==> config.mk <==
export PLATFORM = asap7
export DESIGN_NAME = ball_motion
export DESIGN_NICKNAME = d
export VERILOG_FILES = /design/src/rtl/ball_motion.sv
export SDC_FILE = /design/constraint.sdc
export NUM_CORES = 1
export LEC_CHECK = 0
export ABC_CLOCK_PERIOD_IN_PS = 500
export BUFFER_PORTS_ARGS = -buffer_cell BUFx3_ASAP7_75t_R
export CAP_MARGIN = 20
export CORE_UTILIZATION = 40
export CORNER = TC
export DETAILED_ROUTE_END_ITERATION = 12
export PLACE_DENSITY = 0.72
export SYNTH_ARGS = -nofsm -noshare
export SYNTH_HDL_FRONTEND = slang
export SYNTH_SLANG_ARGS = --single-unit
==> constraint.sdc <==
# times in ps, capacitances in fF
create_clock -name clk -period 500 [get_ports clk]
set_input_delay 25 -clock clk [delete_from_list [all_inputs] [get_ports clk]]
set_output_delay 25 -clock clk [all_outputs]
set_load 1 [all_outputs]
==> src/rtl/ball_motion.sv <==
// Breakout ball: per-frame motion with wall/paddle/brick bounces, loss detection and a registered pixel mask.
// Optional BALL_SPEEDUP_EN: speed rises by one every 4th paddle bounce, saturating at MAX_SPEED.
module ball_motion #(
  parameter int unsigned SCREEN_W  = 640,
  parameter int unsigned SCREEN_H  = 480,
  parameter int unsigned BALL_SIZE = 8,
  parameter int unsigned START_X   = 316,
  parameter int unsigned START_Y   = 440,
  parameter int unsigned PADDLE_Y  = 464,
  parameter int unsigned PADDLE_W  = 64,
  parameter int unsigned SPEED     = 2,
  parameter int unsigned MAX_SPEED = 5
) (
  input  logic       clk,
  input  logic       nRst,
  input  logic [9:0] hpos,
  input  logic [8:0] vpos,
  input  logic       active,
  input  logic       frame_pulse,
  input  logic [9:0] paddle_x,
  input  logic       launch,
  input  logic       brick_hit,
  output logic [9:0] ball_x,
  output logic [8:0] ball_y,
  output logic       ball_pixel,
  output logic       ball_lost
);

  localparam int unsigned XW = 10;
  localparam int unsigned YW = 9;
  localparam int unsigned CW = 11;
  localparam int unsigned SW = $clog2(((SPEED > MAX_SPEED) ? SPEED : MAX_SPEED) + 1);

  localparam logic [CW-1:0] C_BS    = CW'(BALL_SIZE);
  localparam logic [CW-1:0] C_X_MAX = CW'(SCREEN_W - BALL_SIZE);
  localparam logic [CW-1:0] C_Y_MAX = CW'(SCREEN_H - BALL_SIZE);
  localparam logic [CW-1:0] C_PY    = CW'(PADDLE_Y);
  localparam logic [CW-1:0] C_PW    = CW'(PADDLE_W);

  typedef enum logic [1:0] {
    S_IDLE   = 2'd0,
    S_MOVING = 2'd1,
    S_LOST   = 2'd2
  } state_t;

  state_t          r_state, w_state_nxt;
  logic [XW-1:0]   r_ball_x, w_x_nxt;
  logic [YW-1:0]   r_ball_y, w_y_nxt;
  logic            r_dx_pos, w_dx_pos_nxt;
  logic            r_dy_up, w_dy_up_nxt;
  logic            r_hit_pending, w_hit_nxt;
  logic            r_ball_pixel, w_pix_nxt;
  logic            r_ball_lost, w_lost_nxt;

  logic [SW-1:0]   w_speed;
  logic [CW-1:0]   w_x, w_y, w_s, w_px;
  logic            w_dy_up_eff;
  logic            w_paddle_hit;

  assign w_x  = CW'(r_ball_x);
  assign w_y  = CW'(r_ball_y);
  assign w_s  = CW'(w_speed);
  assign w_px = CW'(paddle_x);

  // Direction used by this frame's update: a pending brick hit flips it first
  assign w_dy_up_eff = r_dy_up ^ (r_hit_pending | brick_hit);

  assign w_paddle_hit = (w_y + C_BS <= C_PY) && (w_y + C_BS + w_s >= C_PY) &&
                        (w_x + C_BS > w_px) && (w_x < w_px + C_PW);

  assign w_pix_nxt = active && (r_state != S_LOST) &&
                     (CW'(hpos) >= w_x) && (CW'(hpos) < w_x + C_BS) &&
                     (CW'(vpos) >= w_y) && (CW'(vpos) < w_y + C_BS);

`ifdef BALL_SPEEDUP_EN
  logic [SW-1:0] r_speed, w_speed_nxt;
  logic [1:0]    r_hit_cnt, w_cnt_nxt;

  assign w_speed = r_speed;

  // Count paddle bounces; every 4th one bumps the speed up to the ceiling
  always_comb begin
    w_speed_nxt = r_speed;
    w_cnt_nxt   = r_hit_cnt;
    if ((r_state == S_IDLE) && launch) begin
      w_speed_nxt = SW'(SPEED);
      w_cnt_nxt   = 2'd0;
    end else if ((r_state == S_MOVING) && frame_pulse && !w_dy_up_eff && w_paddle_hit) begin
      w_cnt_nxt = r_hit_cnt + 2'd1;
      if ((r_hit_cnt == 2'd3) && (r_speed < SW'(MAX_SPEED))) begin
        w_speed_nxt = r_speed + SW'(1);
      end
    end
  end
`else
  assign w_speed = SW'(SPEED);
`endif

  always_ff @(posedge clk) begin
    if (!nRst) begin
      r_state       <= S_IDLE;
      r_ball_x      <= XW'(START_X);
      r_ball_y      <= YW'(START_Y);
      r_dx_pos      <= 1'b1;
      r_dy_up       <= 1'b1;
      r_hit_pending <= 1'b0;
      r_ball_pixel  <= 1'b0;
      r_ball_lost   <= 1'b0;
`ifdef BALL_SPEEDUP_EN
      r_speed       <= SW'(SPEED);
      r_hit_cnt     <= 2'd0;
`endif
    end else begin
      r_state       <= w_state_nxt;
      r_ball_x      <= w_x_nxt;
      r_ball_y      <= w_y_nxt;
      r_dx_pos      <= w_dx_pos_nxt;
      r_dy_up       <= w_dy_up_nxt;
      r_hit_pending <= w_hit_nxt;
      r_ball_pixel  <= w_pix_nxt;
      r_ball_lost   <= w_lost_nxt;
`ifdef BALL_SPEEDUP_EN
      r_speed       <= w_speed_nxt;
      r_hit_cnt     <= w_cnt_nxt;
`endif
    end
  end

  // Next-state and per-frame motion
  always_comb begin
    w_state_nxt  = r_state;
    w_x_nxt      = r_ball_x;
    w_y_nxt      = r_ball_y;
    w_dx_pos_nxt = r_dx_pos;
    w_dy_up_nxt  = r_dy_up;
    w_hit_nxt    = r_hit_pending;
    w_lost_nxt   = 1'b0;

    unique case (r_state)
      S_IDLE: begin
        w_hit_nxt = 1'b0;
        if (launch) begin
          w_state_nxt  = S_MOVING;
          w_dx_pos_nxt = 1'b1;
          w_dy_up_nxt  = 1'b1;
        end
      end

      S_MOVING: begin
        if (frame_pulse) begin
          w_hit_nxt   = 1'b0;
          w_dy_up_nxt = w_dy_up_eff;

          if (!r_dx_pos && (w_x < w_s)) begin
            w_x_nxt      = '0;
            w_dx_pos_nxt = 1'b1;
          end else if (r_dx_pos && (w_x + w_s >= C_X_MAX)) begin
            w_x_nxt      = XW'(C_X_MAX);
            w_dx_pos_nxt = 1'b0;
          end else if (r_dx_pos) begin
            w_x_nxt = XW'(w_x + w_s);
          end else begin
            w_x_nxt = XW'(w_x - w_s);
          end

          if (w_dy_up_eff) begin
            if (w_y < w_s) begin
              w_y_nxt     = '0;
              w_dy_up_nxt = 1'b0;
            end else begin
              w_y_nxt = YW'(w_y - w_s);
            end
          end else if (w_paddle_hit) begin
            w_y_nxt     = YW'(C_PY - C_BS);
            w_dy_up_nxt = 1'b1;
          end else if (w_y + w_s >= C_Y_MAX) begin
            // Ball leaves the bottom: freeze where it was
            w_state_nxt  = S_LOST;
            w_lost_nxt   = 1'b1;
            w_x_nxt      = r_ball_x;
            w_y_nxt      = r_ball_y;
            w_dx_pos_nxt = r_dx_pos;
            w_dy_up_nxt  = r_dy_up;
          end else begin
            w_y_nxt = YW'(w_y + w_s);
          end
        end else if (brick_hit) begin
          w_hit_nxt = 1'b1;
        end
      end

      S_LOST: begin
        w_hit_nxt = 1'b0;
        if (frame_pulse) begin
          w_state_nxt  = S_IDLE;
          w_x_nxt      = XW'(START_X);
          w_y_nxt      = YW'(START_Y);
          w_dx_pos_nxt = 1'b1;
          w_dy_up_nxt  = 1'b1;
        end
      end

      default: begin
        w_state_nxt = S_IDLE;
        w_hit_nxt   = 1'b0;
      end
    endcase
  end

  assign ball_x     = r_ball_x;
  assign ball_y     = r_ball_y;
  assign ball_pixel = r_ball_pixel;
  assign ball_lost  = r_ball_lost;

endmodule

==> asap7_excerpts/config.mk <==
# Excerpt of asap7/config.mk
# A value set with ?= is a default, which the design's own settings replace.
export DONT_USE_CELLS          = *x1p*_ASAP7* *xp*_ASAP7*
export DONT_USE_CELLS          += SDF* ICG*
export IO_PLACER_H             ?= M4
export IO_PLACER_V             ?= M5
export PLACE_DENSITY ?= 0.60
export MIN_ROUTING_LAYER       ?= M2
export MIN_CLK_ROUTING_LAYER   ?= M4
export MAX_ROUTING_LAYER       ?= M7
==> asap7_excerpts/tech.lef <==
# Excerpt of asap7/lef/asap7_tech_1x_201209.lef
LAYER M1
  TYPE ROUTING ;
  DIRECTION VERTICAL ;
  PITCH 0.036 ;
  WIDTH 0.018 ;
END M1
LAYER M2
  TYPE ROUTING ;
  DIRECTION HORIZONTAL ;
  WIDTH 0.018 ;
  PITCH 0.045 0.036 ;
END M2
LAYER M3
  TYPE ROUTING ;
  DIRECTION VERTICAL ;
  PITCH 0.036 ;
  WIDTH 0.018 ;
END M3
LAYER M4
  TYPE ROUTING ;
  DIRECTION HORIZONTAL ;
  PITCH 0.048 ;
  WIDTH 0.024 ;
END M4
LAYER M5
  TYPE ROUTING ;
  DIRECTION VERTICAL ;
  PITCH 0.048 ;
  WIDTH 0.024 ;
END M5
LAYER M6
  TYPE ROUTING ;
  DIRECTION HORIZONTAL ;
  PITCH 0.064 ;
  WIDTH 0.032 ;
END M6
LAYER M7
  TYPE ROUTING ;
  DIRECTION VERTICAL ;
  PITCH 0.064 ;
  WIDTH 0.032 ;
  TYPE ROUTING ;
  DIRECTION VERTICAL ;
END M7
# Excerpt of asap7/lef/asap7sc7p5t_28_R_1x_220121a.lef
SITE asap7sc7p5t
  CLASS CORE ;
  SIZE 0.054 BY 0.270 ;
END asap7sc7p5t
==> asap7_excerpts/setRC.tcl <==
# Excerpt of asap7/setRC.tcl
# Resistance in kohm and capacitance in fF, per um of wire. Final timing uses extracted values instead.
set_layer_rc -layer M2 -resistance 4.62311E-02 -capacitance 1.84542E-01
set_layer_rc -layer M3 -resistance 3.63251E-02 -capacitance 1.53955E-01
set_layer_rc -layer M4 -resistance 2.03083E-02 -capacitance 1.89434E-01
set_layer_rc -layer M5 -resistance 1.93005E-02 -capacitance 1.71593E-01
set_layer_rc -layer M6 -resistance 1.18619E-02 -capacitance 1.76146E-01
set_layer_rc -layer M7 -resistance 1.25311E-02 -capacitance 1.47030E-01
set_wire_rc -signal -resistance 3.23151E-02 -capacitance 1.73323E-01
set_wire_rc -clock -resistance 5.13971E-02 -capacitance 1.44549E-01
==> asap7_excerpts/cells.lib <==
/* Parts of the Liberty data used for synthesis and timing (excerpt, values as in the source).
   Cells: for some kinds of gate, the type with the most instances after synthesis of run 1. Some
   cells of the worst setup path after synthesis of run 1 are included. Some of that path's arcs
   have their delay table, in full. Units and nominal conditions, the same in each file, are given
   once. Other cells, attributes and tables are omitted. */
/* asap7/lib/NLDM/asap7sc7p5t_AO_RVT_TT_nldm_211120.lib.gz */
library (asap7sc7p5t_AO_RVT_TT_nldm_211120) {
  delay_model : table_lookup;
  capacitive_load_unit (1,ff);
  leakage_power_unit : "1pW";
  time_unit : "1ps";
  voltage_unit : "1V";
  input_threshold_pct_fall : 50;
  input_threshold_pct_rise : 50;
  nom_temperature : 25;
  nom_voltage : 0.7;
  output_threshold_pct_fall : 50;
  output_threshold_pct_rise : 50;
  slew_lower_threshold_pct_fall : 10;
  slew_lower_threshold_pct_rise : 10;
  slew_upper_threshold_pct_fall : 90;
  slew_upper_threshold_pct_rise : 90;
  operating_conditions (PVT_0P7V_25C) {
    process : 1;
    temperature : 25;
    voltage : 0.7;
  }
  cell (AO21x1_ASAP7_75t_R) {
    area : 0.08748;
    leakage_power () {
      value : 121.333;
    }
    pin (Y) {
      direction : output;
      function : "(A1 * A2) + (B)";
      max_capacitance : 46.08;
    }
    pin (A1) {
      direction : input;
      capacitance : 0.556025;
      rise_capacitance : 0.556025;
      fall_capacitance : 0.547479;
    }
    pin (A2) {
      direction : input;
      capacitance : 0.57002;
      rise_capacitance : 0.57002;
      fall_capacitance : 0.56961;
    }
    pin (B) {
      direction : input;
      capacitance : 0.570737;
      rise_capacitance : 0.56451;
      fall_capacitance : 0.570737;
    }
  }
}
/* asap7/lib/NLDM/asap7sc7p5t_INVBUF_RVT_TT_nldm_220122.lib.gz */
library (asap7sc7p5t_INVBUF_RVT_TT_nldm_211120) {
  lu_table_template (delay_template_7x7_x1) {
    variable_1 : input_net_transition;
    variable_2 : total_output_net_capacitance;
  }
  cell (BUFx2_ASAP7_75t_R) {
    area : 0.0729;
    leakage_power () {
      value : 136.426;
    }
    pin (Y) {
      direction : output;
      function : "A";
      max_capacitance : 92.16;
    }
    pin (A) {
      direction : input;
      capacitance : 0.534279;
      rise_capacitance : 0.534279;
      fall_capacitance : 0.53423;
    }
  }
  cell (BUFx6f_ASAP7_75t_R) {
    area : 0.1458;
    pin (Y) {
      direction : output;
      function : "A";
      max_capacitance : 184.32;
      timing () {
        related_pin : "A";
        timing_sense : positive_unate;
        timing_type : combinational;
        cell_fall (delay_template_7x7_x1) {
          index_1 ("5, 10, 20, 40, 80, 160, 320");
          index_2 ("2.88, 5.76, 11.52, 23.04, 46.08, 92.16, 184.32");
          values ( \
            "15.8558, 18.1043, 21.8641, 28.5753, 41.4033, 66.7055, 117.228", \
            "17.6858, 19.9362, 23.7036, 30.4251, 43.2495, 68.5685, 119.083", \
            "21.2604, 23.4789, 27.2467, 33.9522, 46.7578, 72.028, 122.543", \
            "27.2737, 29.6023, 33.501, 40.2615, 53.0502, 78.4474, 128.971", \
            "35.5785, 38.1133, 42.1747, 49.1103, 61.9839, 87.2891, 137.748", \
            "46.8189, 49.6562, 54.0969, 61.3466, 74.2953, 99.6163, 150.213", \
            "62.2754, 65.5446, 70.569, 78.3292, 91.6669, 116.761, 167" \
          );
        }
      }
    }
    pin (A) {
      direction : input;
      capacitance : 1.20287;
      rise_capacitance : 1.20169;
      fall_capacitance : 1.20287;
    }
  }
  cell (INVx1_ASAP7_75t_R) {
    area : 0.04374;
    leakage_power () {
      value : 51.1588;
    }
    pin (Y) {
      direction : output;
      function : "!A";
      max_capacitance : 46.08;
    }
    pin (A) {
      direction : input;
      capacitance : 0.619928;
      rise_capacitance : 0.619928;
      fall_capacitance : 0.619647;
    }
  }
}
/* asap7/lib/NLDM/asap7sc7p5t_SIMPLE_RVT_TT_nldm_211120.lib.gz */
library (asap7sc7p5t_SIMPLE_RVT_TT_nldm_211120) {
  lu_table_template (delay_template_7x7_x1) {
    variable_1 : input_net_transition;
    variable_2 : total_output_net_capacitance;
  }
  cell (NOR2x1_ASAP7_75t_R) {
    area : 0.08748;
    pin (Y) {
      direction : output;
      function : "(!A * !B)";
      max_capacitance : 46.08;
      timing () {
        related_pin : "B";
        timing_sense : negative_unate;
        timing_type : combinational;
        cell_rise (delay_template_7x7_x1) {
          index_1 ("5, 10, 20, 40, 80, 160, 320");
          index_2 ("0.72, 1.44, 2.88, 5.76, 11.52, 23.04, 46.08");
          values ( \
            "8.21993, 11.1629, 16.8677, 28.0452, 50.4656, 95.2178, 184.709", \
            "9.71345, 12.7294, 18.3724, 29.6078, 52.0548, 96.8005, 186.4", \
            "12.2779, 15.8252, 21.623, 32.8967, 55.2697, 99.886, 189.438", \
            "15.6756, 20.4139, 27.8606, 39.4473, 61.8779, 106.531, 195.971", \
            "19.9003, 26.358, 36.3008, 51.8688, 75.5422, 120.47, 208.914", \
            "25.2662, 33.8815, 47.4124, 68.0857, 99.8104, 147.629, 237.408", \
            "31.9081, 43.0836, 61.2083, 89.1961, 132.093, 195.567, 292.277" \
          );
        }
      }
    }
    pin (A) {
      direction : input;
      capacitance : 1.00136;
      rise_capacitance : 0.963743;
      fall_capacitance : 1.00136;
    }
    pin (B) {
      direction : input;
      capacitance : 1.01718;
      rise_capacitance : 1.01718;
      fall_capacitance : 1.01471;
    }
  }
  cell (OR3x1_ASAP7_75t_R) {
    area : 0.08748;
    leakage_power () {
      value : 98.7865;
    }
    pin (Y) {
      direction : output;
      function : "(A) + (B) + (C)";
      max_capacitance : 46.08;
    }
    pin (A) {
      direction : input;
      capacitance : 0.591509;
      rise_capacitance : 0.591509;
      fall_capacitance : 0.589412;
    }
    pin (B) {
      direction : input;
      capacitance : 0.553062;
      rise_capacitance : 0.541743;
      fall_capacitance : 0.553062;
    }
    pin (C) {
      direction : input;
      capacitance : 0.553348;
      rise_capacitance : 0.540973;
      fall_capacitance : 0.553348;
    }
  }
}
### After elaboration in Yosys (flattened, before gate mapping)

Cells that the tools add are included.

* word-level logic and storage cells: 101
* output and inout bits: 21
* register bits after elaboration: 26

* add/subtract/negate cells: 8
* muxes and demuxes: 39
* bitwise operators: 5
* reduce and logical (&&, ||, !) cells: 19
* magnitude comparators: 12
* equality and inequality tests: 10

Operators by type and width (number)
* 10-bit two-way mux: 8
* 9-bit two-way mux: 6
* 11-bit by 9-bit >= comparator with 1-bit output (second input constant): 2
* 10-bit by 11-bit less-than comparator with 1-bit output: 2
* 10-bit one-hot mux with 2 select lines: 1
* 9-bit one-hot mux with 2 select lines: 1
* 1-bit two-way mux: 14
* 2-bit != test (second input constant): 7
* 2-bit two-way mux: 6
* 10-bit by 2-bit adder with 11-bit output (second input constant): 1
* 10-bit by 4-bit adder with 11-bit output (second input constant): 1
* 10-bit by 7-bit adder with 11-bit output (second input constant): 1
* 11-bit by 2-bit adder with 11-bit output (second input constant): 1
* 11-bit by 10-bit >= comparator with 1-bit output (second input constant): 1
* 11-bit by 10-bit greater-than comparator with 1-bit output: 1
* 11-bit by 9-bit less-or-equal comparator with 1-bit output (second input constant): 1
* 9-bit by 2-bit adder with 10-bit output (second input constant): 1
* 9-bit by 4-bit adder with 10-bit output (second input constant): 1
* 10-bit >= comparator: 1
* 1-bit logical AND: 10
* 10-bit by 2-bit less-than comparator with 1-bit output (second input constant): 1
* 9-bit by 10-bit less-than comparator with 1-bit output: 1
* 10-bit by 2-bit subtractor with 10-bit output (second input constant): 1
* 9-bit >= comparator: 1
* 19 further kinds: 22

### Depth between registers and ports, before layout

Gate-level depths: netlist of run 1.

* depth in word-level cells: 10
* depth in mapped cells: 12
* mapped depth without buffers: 10

### Least setup slack after synthesis of run 1

Ideal clock, no wire load.

* kind: register -> register
* start point: reg r_ball_x[3], in the netlist ball_x[3]
* end point: reg r_ball_y[1], in the netlist ball_y[1]
* data required time: 479.6 ps
* library setup time: 20.4 ps
* arrival: 398.8 ps
* cell stages (with the launch flop): 13
* setup slack: 80.7 ps
* cell sequence: DFFHQNx1 -> BUFx6f -> OR5x1 -> BUFx2 -> NOR2x1 -> FAx1 -> INVx1 -> OA211x2 -> NAND3x1 -> OA211x2 -> AO221x1 -> AO21x1 -> AO32x1

* longest elaborated chain between the ends: 8

RTL lines
* from (decl): RTL line 47 `logic [XW-1:0] r_ball_x, w_x_nxt;`
* from (signal assigned): RTL line 102 `r_ball_x <= XW'(START_X);`
* from (signal assigned): RTL line 115 `r_ball_x <= w_x_nxt;`
* 10-bit by 4-bit adder with 11-bit output: RTL line 69 `(w_x + C_BS > w_px) && (w_x < w_px + C_PW);`
* 11-bit by 10-bit greater-than comparator with 1-bit output: RTL line 69
* 1-bit logical AND: RTL line 68 `assign w_paddle_hit = (w_y + C_BS <= C_PY) && (w_y + C_BS + w_s >= C_PY) &&`
* 1-bit logical AND *: RTL line 69
* 9-bit two-way mux: RTL line 173 `end else if (w_paddle_hit) begin`
* 9-bit two-way mux: RTL line 166 `if (w_dy_up_eff) begin`
* 9-bit two-way mux: RTL line 150 `if (frame_pulse) begin`
* 9-bit one-hot mux with 2 select lines: RTL line 139 `unique case (r_state)`
* to (signal assigned): RTL line 103 `r_ball_y <= YW'(START_Y);`
* to (signal assigned): RTL line 116 `r_ball_y <= w_y_nxt;`
* to (decl): RTL line 48 `logic [YW-1:0] r_ball_y, w_y_nxt;`

Mark *: on every way between the ends. The rest lies on a longest branch, timed or not. The select of a mux whose other input is x is not followed.
A chain may end at the register's enable or synchronous reset.

### Worst setup path after layout of run 1

* start point: reg r_ball_x[7], in the netlist ball_x[7]
* end point: reg r_dy_up

* longest elaborated chain between the ends: 8

RTL lines
* 10-bit by 4-bit adder with 11-bit output: RTL line 69
* 11-bit by 10-bit greater-than comparator with 1-bit output: RTL line 69
* 1-bit logical AND: RTL line 68
* 1-bit logical AND *: RTL line 69
* 1-bit two-way mux: RTL line 173
* 1-bit two-way mux: RTL line 166
* 1-bit two-way mux: RTL line 150
* 1-bit one-hot mux with 3 select lines: RTL line 139
* to (signal assigned): RTL line 118 `r_dy_up <= w_dy_up_nxt;`
* to (decl): RTL line 50 `logic r_dy_up, w_dy_up_nxt;`

Marks and branches as above.

### Cells and area after synthesis of run 1, for the excerpt's cell types

Cells by type
* INVx1: number 45, area of all instances 1.968 sq um
* AO21x1: number 42, area of all instances 3.674 sq um
* BUFx2: number 30, area of all instances 2.187 sq um
* OR3x1: number 27, area of all instances 2.362 sq um
* NOR2x1: number 15, area of all instances 1.312 sq um
* BUFx6f: number 1, area of all instances 0.146 sq um
* types not in the excerpt (34): number 248, area of all instances 33.024 sq um
* total: number 408, area of all instances 44.673 sq um

### Worst setup path after synthesis of run 1, arc by arc

Ideal clock, no wire load.

* kind: register -> register
* clock arrival at the launching flip-flop: 0.0 ps

Arc by arc
* DFFHQNx1: arc CLK -> QN, transitions rise -> fall, slew at the input 0.0 ps, load 1.20 fF, cell delay 47.2 ps
* BUFx6f: arc A -> Y, transitions fall -> fall, slew at the input 22.9 ps, load 6.50 fF, cell delay 24.9 ps
* OR5x1: arc E -> Y, transitions fall -> fall, slew at the input 12.3 ps, load 0.53 fF, cell delay 45.8 ps
* BUFx2: arc A -> Y, transitions fall -> fall, slew at the input 14.9 ps, load 4.51 fF, cell delay 28.0 ps
* NOR2x1: arc B -> Y, transitions fall -> rise, slew at the input 19.7 ps, load 1.49 fF, cell delay 15.9 ps
* FAx1: arc CI -> SN, transitions rise -> rise, slew at the input 19.8 ps, load 1.81 fF, cell delay 58.3 ps
* INVx1: arc A -> Y, transitions rise -> fall, slew at the input 62.9 ps, load 0.40 fF, cell delay 13.1 ps
* OA211x2: arc C -> Y, transitions fall -> fall, slew at the input 15.4 ps, load 1.15 fF, cell delay 39.7 ps
* NAND3x1: arc C -> Y, transitions fall -> rise, slew at the input 14.6 ps, load 2.14 fF, cell delay 23.6 ps
* OA211x2: arc A1 -> Y, transitions rise -> rise, slew at the input 31.9 ps, load 0.44 fF, cell delay 31.0 ps
* AO221x1: arc A2 -> Y, transitions rise -> rise, slew at the input 10.3 ps, load 1.09 fF, cell delay 29.2 ps
* AO21x1: arc A2 -> Y, transitions rise -> rise, slew at the input 16.6 ps, load 0.44 fF, cell delay 19.0 ps
* AO32x1: arc B1 -> Y, transitions rise -> rise, slew at the input 9.2 ps, load 0.56 fF, cell delay 23.3 ps

* arrival: 398.8 ps
* data required time: 479.6 ps
* setup slack: 80.7 ps

==> key figures, run 1 <==
CTS
  – CTS tree: built
  – CTS root buf: BUFx2
  – Clock Path Buffers: 2
  – Clk Latency, worst-skew pair: 51 ps
  – H-tree lvl count: 1
  – Post-CTS setup buffers: 0
  – Clk slew on worst S/H paths: 44 ps
  – Post_cts resized: 0
  – Sink Count: 24
  – Total CTS buffers: 3

Layout
  – Area growth, synth to finish: 12.0%
  – Final core utilization: 46.3%
  – Inserted Diodes: 0
  – Multi-input gate area: 33.1 um2
  – # fillers: 603
  – Fraction of layout cells with a size suffix above 1: 42.6%
  – Sequential cell area: 7.00 um2
  – NumNets Final: 478

Synthesis
  – Distinct cells, synth: 40
  – Top_reg_cell synth: DFFHQNx1
  – Top post-synthesis cells by area: DFFHQNx1 16%, AO21x1 8.2%, XNOR2x2 6.5%, MAJx2 5.6%, OA21x2 5.5%
  – Yosys top cell area share: 15.7%
  – Top cell type by total area after synthesis: DFFHQNx1
  – Top post-synthesis cells by count: 45 x INVx1, 42 x AO21x1, 30 x BUFx2
  – Avg Synthesized Cell Area: 0.109 um2
  – Post-synthesis cell count: 408
  – Share of flip-flops with an asynchronous set or reset: 0%
  – Register bit total from synthesis: 24
  – Ys Warns: 1
  – Post-Syn Area: 44.7 um2
  – Post-synthesis sequential area ratio: 15.7%
  – Count leader, synth: INVx1

GRT
  – Number of global-route vias before repair: 3,665
  – GRT Resource Usage Total: 7.52%
  – Maximum number of pins on one net before global-route repair: 20
  – Global-route wire length before repair: 1.65 mm
  – Total gr overflow: 0

Timing
  – Hold Fails Final Rpt: 0
  – Final hold slack: 7.46 ps
  – Clock skew: 5.97 ps
  – Worst-Margin Slew: 133 ps
  – RSZ-0062 raised after global routing: no
  – Crit share post-route: 85.1%
  – Slew Limit Fails: 0
  – Max Fclk: 2350 MHz
  – Post-route minimum period: 426 ps
  – Slew HR: 58.5%
  – Setup-failing EPs final: 0
  – Final TNS setup: 0 ps

Routing
  – Via count: 3,902
  – DRC viols: 0
  – DR vias/cell: 7.55
  – M2 Wirelength: 382 um
  – DR pass1 iterations: 4
  – Initial drt markers: 156
  – DRT Wirelength: 988 um
  – M4 WL: 82 um
  – Final ANT Viol Nets: 0
  – Per-cell routed wire length: 1.91 um
  – M3 WL: 497 um

Floorplanning
  – Die Y: 12.6 um
  – Die X: 12.6 um
  – Die area: 158 um2
  – Initial Util: 41.3%
  – Row count: 38
  – Core box area: 108 um2
  – I/O pin cnt: 56

Pwr
  – Clk pwr share: 17.5%
  – PD cells: 3160 nW/um2
  – Internal: 0.106 mW
  – Sw Ratio: 33.2%
  – Sw power: 0.0525 mW
  – Worst VDD drop: 1.52 mV
  – Design Power: 0.158 mW
  – Pleak: 48.3 nW
  – Seq pwr share: 40.2%
  – Logic pwr share: 42.3%

Setup path
  – Crit path required time: 538 ps
  – CP bufs+invs: 0
  – Crit path from: ball_x[7]$_SDFFE_PN0P_
  – Most used cell, CP: OA211x2
  – CP Launch Type: flip-flop
  – Flop2flop setup slack: 74 ps
  – CP Cell Sequence: OR5x1 -> NOR2x1 -> FAx1 -> OR4x1 -> AND2x2 -> OA211x2 -> AO221x1 -> OA211x2 -> AOI21x1
  – Critical path arrival: 463 ps
  – CP Depth: 9
  – Cell family with most CP delay: simple AND/OR/NAND/NOR gates
  – Crit-path slowest cell: FAx1
  – WS Path Type: reg -> reg
  – R2r startpoint: ball_x[7]$_SDFFE_PN0P_
  – R2R depth: 9
  – Worst-path maximum fanout: 6
  – Worst path max stage delay: 71 ps
  – CP Capture Type: flip-flop

Worst hold path
  – Hold Startpoint: vpos[8]
  – Hold path depth: 3
  – Hold Path Class: in -> reg

Place
  – Gpl congestion: 0.552
  – Hpwl dp: 758 um
  – PortBufs: 51

Run status
  – Status: complete, no violations

Run
  – MaxCap Viol Count: 0
## state kept, by name (all words and copies together) (netlist names)
signal	flops
ball_x	9
r_hit_pending	1
r_dx_pos	1
ball_lost	1
r_dy_up	1
ball_pixel	1
ball_y	8
r_state	2
## cells by family (layout without fill, tap and decap cells)
| logic type | count (synthesis) | after routing | share of synthesized area, % |
|---|---|---|---|
| adder cells (fa/ha/maj) | 20 | 20 | 6.04 |
| AO/OA/AOI/OAI | 125 | 125 | 31.6 |
| buffers and inverters | 79 | 111 | 10.2 |
| flip-flops | 24 | 24 | 15.7 |
| AND/OR/NAND/NOR | 136 | 136 | 28.2 |
| other | 1 | 2 | 0.0979 |
| XOR/XNOR | 23 | 23 | 8.29 |
## stage by stage
step	setup slack, ps	area (um2)	instances
final	74.3	50.1	517
after detailed placement	77.1	49.5	510
after floorplan	80.7	44.7	409
after global placement	84.7	49.5	510
after global routing	58.0	50.1	517
after CTS	73.5	50.1	517
## routing by layer
layer | GRT usage (%) | share of wire, % | vias to the layer above
M7 | 0 | 0 | -
M6 | 0 | 0 | 0
M5 | 1.32 | 2.5 | 0
M4 | 1.85 | 8.3 | 35
M3 | 15.6 | 50 | 231
M2 | 17.4 | 39 | 2109
M1 | - | - | 1527
## final cells by class
class | count | area share (%)
tie cells | 2 | 0.175
clock buffers | 4 | 0.670
well taps | 76 | 4.43
repair buffers | 61 | 10.6
multi-input cells | 304 | 66.1
flip-flops and latches | 24 | 14.0
inverters | 46 | 4.05
## power groups by stage
stage | registers, mW | logic [mW] | clock network, mW
after CTS | 0.0635 | 0.0667 | 0.0283
after global routing | 0.0639 | 0.0699 | 0.0297
after global placement | 0.0661 | 0.0652 | 0
final | 0.0636 | 0.0668 | 0.0277
after floorplan | 0.0628 | 0.0561 | 0
after detailed placement | 0.0662 | 0.0661 | 0
## placed cells by master, fill, tap and decap left out, drive strengths merged, types with 6 or more instances in the layout
| cell type | netlist | layout |
|---|---|---|
| BUF | 33 | 65 |
| INV | 46 | 46 |
| AO21 | 42 | 42 |
| OR3 | 27 | 27 |
| OA21 | 24 | 24 |
| DFFHQN | 24 | 24 |
| AND2 | 19 | 19 |
| MAJ | 19 | 19 |
| XNOR2 | 19 | 19 |
| AND3 | 18 | 18 |
| OR2 | 16 | 16 |
| NOR2 | 15 | 15 |
| AO221 | 15 | 15 |
| OA211 | 14 | 14 |
| NAND2 | 13 | 13 |
| AND4 | 11 | 11 |
| OR4 | 8 | 8 |
| AO32 | 7 | 7 |
| OAI21 | 6 | 6 |
## final timing paths
path,endpoint
worst max-delay path,r_dy_up$_SDFFE_PN1P_
worst min-delay path,ball_pixel$_SDFF_PN0_
worst min register to register,r_hit_pending$_SDFFE_PP0P_
worst max register to register,r_dy_up$_SDFFE_PN1P_
## worst min-delay path, delay by kind of cell
kind            cells  cell delay [ps]
fa+ha+maj           1               24
buf+inv             1               17
compound gates      1               13
## timing repair
item | in CTS | in global routing
hold endpoints to repair | 6 | 0
setup endpoints to repair | 0 | 0
hold buffers | 3 | 0
Power figures use the tool's default switching activity.
==> run 2: changes to the inputs <==
- ABC_AREA: unset -> 1
==> run 2 against run 1 <==
The run now ends with negative hold slack unresolved. Clock skew fell by 0.87 ps. Die area rose by 18%. Maximum frequency down 9.5%. Clock-buffer cell count down 1. Critical path type unchanged. Largest cell class unchanged. Highest routed layer unchanged.
==> key figures, run 2 <==
GRT
  – Maximum number of pins on one net before global-route repair: 17 (was 20)
  – Routing usage on M3: 16.4% (was 15.6%)
  – M4 Use GR: 1.88% (was 1.85%)
  – Total gr overflow: 0 (unchanged)
  – Global-route wire length before repair: 1.78 mm (was 1.65 mm)
  – Number of global-route vias before repair: 4,085 (was 3,665)
  – GRT Resource Usage Total: 7.25% (was 7.52%)
  – Global-route M2 utilization: 15.3% (was 17.4%)
  – GR peak layer: M3 (was M2)

Synthesis
  – Top_reg_cell synth: DFFHQNx1 (unchanged)
  – Avg Synthesized Cell Area: 0.105 um2 (was 0.109 um2)
  – Yosys top cell area share: 12.9% (was 15.7%)
  – Top cell type by total area after synthesis: DFFHQNx1 (unchanged)
  – Post-synthesis cell count: 516 (was 408)
  – Post-synthesis sequential area ratio: 12.9% (was 15.7%)
  – Post-Syn Area: 54.3 um2 (was 44.7 um2)
  – Register bit total from synthesis: 24 (unchanged)
  – Ys Warns: 1 (unchanged)
  – Top post-synthesis cells by area: DFFHQNx1 13%, NAND2x1 11%, NOR2x1 11%, AOI21x1 8.6%, OAI21x1 8.0% (was DFFHQNx1 16%, AO21x1 8.2%, XNOR2x2 6.5%, MAJx2 5.6%, OA21x2 5.5%)
  – Share of flip-flops with an asynchronous set or reset: 0% (unchanged)
  – Distinct cells, synth: 38 (was 40)
  – Count leader, synth: INVx1 (unchanged)
  – Top post-synthesis cells by count: 72 x INVx1, 70 x NAND2x1, 68 x NOR2x1 (was 45 x INVx1, 42 x AO21x1, 30 x BUFx2)

Layout
  – Max reg flops: 9 (unchanged)
  – Most frequent cells in the layout: 72 x INVx1, 70 x NAND2x1, 68 x NOR2x1 (was 58 x BUFx3, 45 x INVx1, 42 x AO21x1)
  – Final Instance Area: 60.3 um2 (was 50.1 um2)
  – Fraction of layout cells with a size suffix above 1: 29.5% (was 42.6%)
  – Commonest non-fill, non-tap cell in the layout: INVx1 (was BUFx3)
  – NumNets Final: 597 (was 478)
  – Final Non-Filler Cells: 644 (was 517)
  – Inserted Diodes: 0 (unchanged)
  – Area growth, synth to finish: 11.1% (was 12.0%)
  – Final core utilization: 45.8% (was 46.3%)

Pwr
  – Worst VDD drop: 2.68 mV (was 1.52 mV)
  – PD cells: 12,100 nW/um2 (was 3160 nW/um2)
  – Internal: 0.355 mW (was 0.106 mW)
  – Pleak: 50.6 nW (was 48.3 nW)
  – Sw power: 0.372 mW (was 0.0525 mW)
  – Sw Ratio: 51.2% (was 33.2%)
  – Design Power: 0.727 mW (was 0.158 mW)
  – Clk pwr share: 4.3% (was 17.5%)
  – Logic pwr share: 79.4% (was 42.3%)
  – Seq pwr share: 16.4% (was 40.2%)

Timing
  – Setup-failing EPs final: 0 (unchanged)
  – RSZ-0062 raised after global routing: no (unchanged)
  – Hold Fails Final Rpt: 1 (was 0)
  – Clock skew: 5.10 ps (was 5.97 ps)
  – Final WS setup: 29.7 ps (was 74.3 ps)
  – Final TNS setup: 0 ps (unchanged)
  – Slew HR: 48.3% (was 58.5%)
  – Final hold slack: -0.997 ps (was 7.46 ps)
  – Slew Limit Fails: 0 (unchanged)
  – Crit share post-route: 94.1% (was 85.1%)
  – Worst-Margin Slew: 166 ps (was 133 ps)
  – Post-route minimum period: 470 ps (was 426 ps)
  – Max Fclk: 2130 MHz (was 2350 MHz)

Routing
  – Via count: 4,207 (was 3,902)
  – Per-cell routed wire length: 1.66 um (was 1.91 um)
  – DR pass1 iterations: 4 (unchanged)
  – DRC viols: 0 (unchanged)
  – DR vias/cell: 6.53 (was 7.55)
  – DRT Wirelength: 1.07 mm (was 988 um)
  – Initial drt markers: 66 (was 156)
  – Final ANT Viol Nets: 0 (unchanged)

Floorplanning
  – Die area: 186 um2 (was 158 um2)
  – Core box area: 132 um2 (was 108 um2)
  – Row count: 42 (was 38)
  – Die Y: 13.6 um (was 12.6 um)
  – Initial Util: 41.2% (was 41.3%)
  – Die X: 13.6 um (was 12.6 um)
  – I/O pin cnt: 56 (unchanged)

Place
  – PortBufs: 51 (unchanged)
  – Area after DPL: 59.8 um2 (was 49.5 um2)
  – Placement Setup Slack: 20.3 ps (was 77.1 ps)
  – Hpwl dp: 909 um (was 758 um)
  – Placed cells: 638 (was 510)
  – Gpl congestion: 0.590 (was 0.552)

Setup path
  – CP Launch Type: flip-flop (unchanged)
  – Crit path from: ball_x[5]$_SDFFE_PN1P_ (was ball_x[7]$_SDFFE_PN0P_)
  – Worst-path maximum fanout: 16 (was 6)
  – WS Path Type: reg -> reg (unchanged)
  – Reg2reg end: ball_y[2]$_SDFFE_PN0P_ (was r_dy_up$_SDFFE_PN1P_)
  – R2r startpoint: ball_x[5]$_SDFFE_PN1P_ (was ball_x[7]$_SDFFE_PN0P_)
  – Crit-path slowest cell: DFFHQNx1 (was FAx1)
  – Crit path required time: 544 ps (was 538 ps)
  – Cell family with most CP delay: simple AND/OR/NAND/NOR gates (unchanged)
  – Flop2flop setup slack: 30 ps (was 74 ps)
  – CP Cell Sequence: NOR2x2 -> NAND3x1 -> INVx3 -> FAx1 -> AOI21x1 -> NAND3x1 -> NOR2x1 -> NAND2x1 -> NAND2x1 -> OAI21x1 -> OAI21x1 -> INVx3 -> OA21x2 -> NOR2x1 (was OR5x1 -> NOR2x1 -> FAx1 -> OR4x1 -> AND2x2 -> OA211x2 -> AO221x1 -> OA211x2 -> AOI21x1)
  – Critical path arrival: 515 ps (was 463 ps)
  – CP Capture Type: flip-flop (unchanged)
  – CP endpoint: ball_y[2]$_SDFFE_PN0P_ (was r_dy_up$_SDFFE_PN1P_)
  – CP bufs+invs: 2 (was 0)
  – R2R depth: 14 (was 9)
  – Worst path max stage delay: 65 ps (was 71 ps)
  – CP Depth: 14 (was 9)

CTS
  – CTS root buf: BUFx4 (was BUFx2)
  – Total CTS buffers: 3 (unchanged)
  – Sink Count: 24 (unchanged)
  – Clk Latency, worst-skew pair: 56 ps (was 51 ps)
  – H-tree lvl count: 1 (unchanged)
  – Clock Path Buffers: 2 (unchanged)
  – CTS tree: built (unchanged)
  – Clk slew on worst S/H paths: 31 ps (was 44 ps)

Run
  – MaxCap Viol Count: 0 (unchanged)

Run status
  – Status: finished, violations left (was complete, no violations)
  – Failing checks: negative hold slack

Worst hold path
  – Hold Path Class: in -> reg (unchanged)
[run 2: changes by cell type in the layout (fill, tap and decap cells not counted), sizes merged, moves of 11 or more]
cell and change:
XNOR2 -14, XOR2 +21, AND4 -11, NAND2 +59
OR2 -15, INV +38, AOI21 +37, OAI21 +31
MAJ -11, AO221 -11, NOR2 +55, OA211 -11
AO21 -13, OR3 -18
[run 2: layer usage]
layer  part of all wire (%)  routed length (um)
M7                        0                   0
M5                      2.5                  27
M2                       37                 392
M3                       53                 568
M6                        0                   0
M4                      7.8                  84
[run 2: worst min path at each step]
stage | from | endpoint | slack, ps | depth (start not counted)
2_1_floorplan | frame_pulse | ball_lost$_SDFF_PP0_ | 28 | 1
3_3_place_gp | frame_pulse | ball_lost$_SDFF_PP0_ | 49 | 2
3_5_place_dp | frame_pulse | ball_lost$_SDFF_PP0_ | 48 | 2
4_1_cts | vpos[8] | ball_pixel$_SDFF_PN0_ | 0.09 | 3
5_1_grt | vpos[8] | ball_pixel$_SDFF_PN0_ | 0.3 | 3
6_report | vpos[8] | ball_pixel$_SDFF_PN0_ | -1 | 3
[run 2: power by group through the flow]
stage | clock network, mW | registers [mW] | logic (mW)
6_report | 0.0309 | 0.119 | 0.577
3_5_place_dp | 0 | 0.122 | 0.577
3_3_place_gp | 0 | 0.122 | 0.571
5_1_grt | 0.0331 | 0.121 | 0.606
4_1_cts | 0.0316 | 0.120 | 0.580
2_1_floorplan | 0 | 0.103 | 0.534
[run 2: what timing repair did]
action	4_1_cts	5_1_grt
hold buffers	2	0
setup buffers	0	0
gates resized for setup	0	1
endpoints found under the setup margin	0	1
hold endpoints to repair	6	0
[run 2: layout make-up]
type,instances,area (um2)
clock buffers,3,0.306
clock inverters,1,0.0729
fillers,735,71.4
inverters,83,3.83
multi-input cells,383,41.0
flip-flops and latches,24,7.00
well taps,84,2.45
tie cells,2,0.0875
repair buffers,64,5.57
[run 2: logic make-up (layout without fill, tap and decap cells)]
family | count (synthesis) | in the layout | synth area share, %
and+or+nand+nor | 195 | 195 | 33.2
DFF | 24 | 24 | 12.9
other | 1 | 2 | 0.0806
buffers and inverters | 108 | 151 | 11.5
adders and majority gates | 9 | 9 | 2.31
xor gates and xnor gates | 30 | 30 | 8.89
AOI/OAI and AO/OA | 149 | 149 | 31.1
[run 2: worst register-to-register path, stage by stage (launching register included)]
cell      delay (ps)
DFFHQNx1          65
NOR2x2            25
NAND3x1           35
INVx3             22
FAx1              60
AOI21x1           32
NAND3x1           16
NOR2x1            20
NAND2x1           13
NAND2x1           18
OAI21x1           17
OAI21x1           48
INVx3             47
OA21x2            34
NOR2x1            10
==> run 3: changes to the inputs <==
--- a/config.mk
+++ b/config.mk
@@ -8,3 +8,2 @@
 export ABC_AREA = 1
-export ABC_CLOCK_PERIOD_IN_PS = 500
 export BUFFER_PORTS_ARGS = -buffer_cell BUFx3_ASAP7_75t_R
==> constraint.sdc (replaced) <==
# times in ps, capacitances in fF
create_clock -name clk -period 500 [get_ports clk]
set_input_delay 50 -clock clk [delete_from_list [all_inputs] [get_ports clk]]
set_output_delay 50 -clock clk [all_outputs]
set_load 1 [all_outputs]
==> run 3 against run 2 <==
Design area hardly changed. First-iteration DRC count shrank 15%. Routed wire length up 1.3%. Critical path depth unchanged. Cell count down 0.31%. Via count grew 0.19%. Largest cell class unchanged. The run now ends clean. Sequential power about the same. Global-route usage up 0.078 points. Sequential share of layout area hardly changed.
==> key figures, run 3 (same netlist as run 2, synthesis figures left out) <==
Setup path
  – Crit path required time: 544 ps (about the same)
  – Flop2flop setup slack: 25 ps (was 30 ps)
  – Crit-path slowest cell: DFFHQNx1 (unchanged)
  – Worst path max stage delay: 65 ps (about the same)
  – CP Launch Type: flip-flop (unchanged)
  – R2r startpoint: ball_x[5]$_SDFFE_PN1P_ (unchanged)
  – Worst-path maximum fanout: 16 (unchanged)
  – WS Path Type: reg -> reg (unchanged)
  – Critical path arrival: 519 ps (was 515 ps)
  – CP Cell Sequence: NOR2x2 -> NAND3x1 -> INVx3 -> FAx1 -> AOI21x1 -> NAND3x1 -> NOR2x1 -> NAND2x1 -> NAND2x1 -> OAI21x1 -> OAI21x1 -> INVx2 -> OA21x2 -> NOR2x1 (was NOR2x2 -> NAND3x1 -> INVx3 -> FAx1 -> AOI21x1 -> NAND3x1 -> NOR2x1 -> NAND2x1 -> NAND2x1 -> OAI21x1 -> OAI21x1 -> INVx3 -> OA21x2 -> NOR2x1)
  – Reg2reg end: ball_y[2]$_SDFFE_PN0P_ (unchanged)
  – CP Capture Type: flip-flop (unchanged)
  – R2R depth: 14 (unchanged)

Timing
  – Worst-Margin Slew: 174 ps (was 166 ps)
  – Crit share post-route: 95.0% (was 94.1%)
  – Final hold slack: 11.8 ps (was -0.997 ps)
  – RSZ-0062 raised after global routing: no (unchanged)
  – Slew Limit Fails: 0 (unchanged)
  – Final TNS setup: 0 ps (unchanged)
  – Final WS setup: 25.1 ps (was 29.7 ps)
  – Clock skew: 4.26 ps (was 5.10 ps)
  – Post-route minimum period: 475 ps (was 470 ps)
  – Max Fclk: 2110 MHz (was 2130 MHz)
  – Setup-failing EPs final: 0 (unchanged)
  – Slew HR: 45.8% (was 48.3%)
  – Hold Fails Final Rpt: 0 (was 1)

Layout
  – Final Non-Filler Cells: 642 (was 644)
  – Max reg flops: 9 (unchanged)
  – NumNets Final: 595 (was 597)
  – Commonest non-fill, non-tap cell in the layout: INVx1 (unchanged)
  – # fillers: 703 (was 735)
  – Inserted Diodes: 0 (unchanged)
  – Fraction of layout cells with a size suffix above 1: 29.2% (was 29.5%)
  – Most frequent cells in the layout: 72 x INVx1, 70 x NAND2x1, 68 x NOR2x1 (unchanged)
  – Area growth, synth to finish: 11.0% (was 11.1%)

Floorplanning
  – Die Y: 13.6 um (unchanged)
  – I/O pin cnt: 56 (unchanged)
  – Die area: 186 um2 (unchanged)
  – Initial Util: 41.2% (unchanged)
  – Core box area: 132 um2 (unchanged)
  – Die X: 13.6 um (unchanged)
  – Row count: 42 (unchanged)

CTS
  – Post_cts resized: 0 (unchanged)
  – CTS root buf: BUFx4 (unchanged)
  – Total CTS buffers: 3 (unchanged)
  – CTS tree: built (unchanged)
  – H-tree lvl count: 1 (unchanged)
  – Sink Count: 24 (unchanged)
  – Hold-fix buffers at CTS: 0 (was 2)
  – Clk Latency, worst-skew pair: 56 ps (about the same)
  – Post-CTS setup buffers: 0 (unchanged)
  – Clock Path Buffers: 2 (unchanged)
  – Clk slew on worst S/H paths: 26 ps (was 31 ps)

Place
  – Hpwl dp: 912 um (was 909 um)
  – Gpl congestion: 0.582 (was 0.590)
  – Placement Setup Slack: 26.6 ps (was 20.3 ps)
  – PortBufs: 51 (unchanged)
  – Placed cells: 638 (unchanged)

GRT
  – Global-route wire length before repair: 1.79 mm (was 1.78 mm)
  – Number of global-route vias before repair: 4,033 (was 4,085)
  – Maximum number of pins on one net before global-route repair: 17 (unchanged)
  – Total gr overflow: 0 (unchanged)
  – GRT Resource Usage Total: 7.33% (was 7.25%)

Routing
  – Initial drt markers: 56 (was 66)
  – Via count: 4,215 (was 4,207)
  – Final ANT Viol Nets: 0 (unchanged)
  – DR pass1 iterations: 2 (was 4)
  – DRT Wirelength: 1.09 mm (was 1.07 mm)
  – DRC viols: 0 (unchanged)
  – DR vias/cell: 6.57 (was 6.53)
  – Per-cell routed wire length: 1.69 um (was 1.66 um)

Run status
  – Status: complete, no violations (was finished, violations left)

Pwr
  – PD cells: 12,100 nW/um2 (about the same)
  – Worst VDD drop: 2.60 mV (was 2.68 mV)
  – Pleak: 50.6 nW (about the same)
  – Design Power: 0.731 mW (was 0.727 mW)

Run
  – MaxCap Viol Count: 0 (unchanged)

Worst hold path
  – Hold Startpoint: frame_pulse (was vpos[8])
  – Hold path depth: 2 (was 3)
  – Hold Path Class: in -> reg (unchanged)
  – Hold Path End: ball_lost$_SDFF_PP0_ (was ball_pixel$_SDFF_PN0_)
## run 3: cell types whose count changed in the layout (fill, tap and decap cells not counted)
cell,previous run,this run
BUFx2,2,0
INVx3,4,2
BUFx3,62,61
BUFx4f,0,1
BUFx6f,0,1
INVx2,8,9
## run 3: per-stage QoR
step                area [um2]  utilization, %
finish                    60.2            45.8
global route              60.2            45.8
CTS                       60.2            45.8
detailed placement        59.8            45.4
global placement          59.8            45.4
floorplan                 54.3               -
## run 3: final cells by class
cell class,instances,area [um2],area share (%)
Inverter,83,3.82,6.34
Tap cell,84,2.45,4.07
Multi-Input combinational cell,383,41.0,68.0
Clock buffer,4,0.423,0.702
Tie cell,2,0.0875,0.145
Sequential cell,24,7.00,11.6
Timing Repair Buffer,62,5.48,9.10
## run 3: worst max-delay path: cells and delay by family, from the launching register on
| kind | cells | cell delay (ps) |
|---|---|---|
| compound gates | 4 | 127 |
| fa+ha+maj | 1 | 60 |
| buf+inv | 2 | 76 |
| flops | 1 | 65 |
| simple gates | 7 | 133 |
## run 3: power by group
group | internal (mW) | leakage (nW) | total, mW | switching, mW
clock | 0.0146 | 0.495 | 0.0332 | 0.0186
combinational | 0.253 | 44.8 | 0.578 | 0.325
sequential | 0.0907 | 5.30 | 0.120 | 0.0289
total | 0.358 | 50.6 | 0.731 | 0.373
## run 3: per-layer routing
metal	vias to the layer above	track usage (%)	wire, um
M7	-	0	0
M6	0	0	0
M5	0	1.30	25
M1	1736	-	-
M4	38	0.984	80
M3	183	16.4	578
M2	2258	16.3	401
## run 3: worst max path at each step
stage / startpoint / endpoint / slack, ps
6_report: ball_x[5]$_SDFFE_PN1P_ / ball_y[2]$_SDFFE_PN0P_ / 25
5_1_grt: ball_x[5]$_SDFFE_PN1P_ / ball_y[2]$_SDFFE_PN0P_ / 7
4_1_cts: ball_x[5]$_SDFFE_PN1P_ / ball_y[2]$_SDFFE_PN0P_ / 29
3_5_place_dp: ball_x[5]$_SDFFE_PN1P_ / ball_y[2]$_SDFFE_PN0P_ / 27
3_3_place_gp: ball_x[5]$_SDFFE_PN1P_ / ball_y[2]$_SDFFE_PN0P_ / 32
2_1_floorplan: ball_x[5]$_SDFFE_PN1P_ / ball_x[9]$_SDFFE_PN0P_ / 63
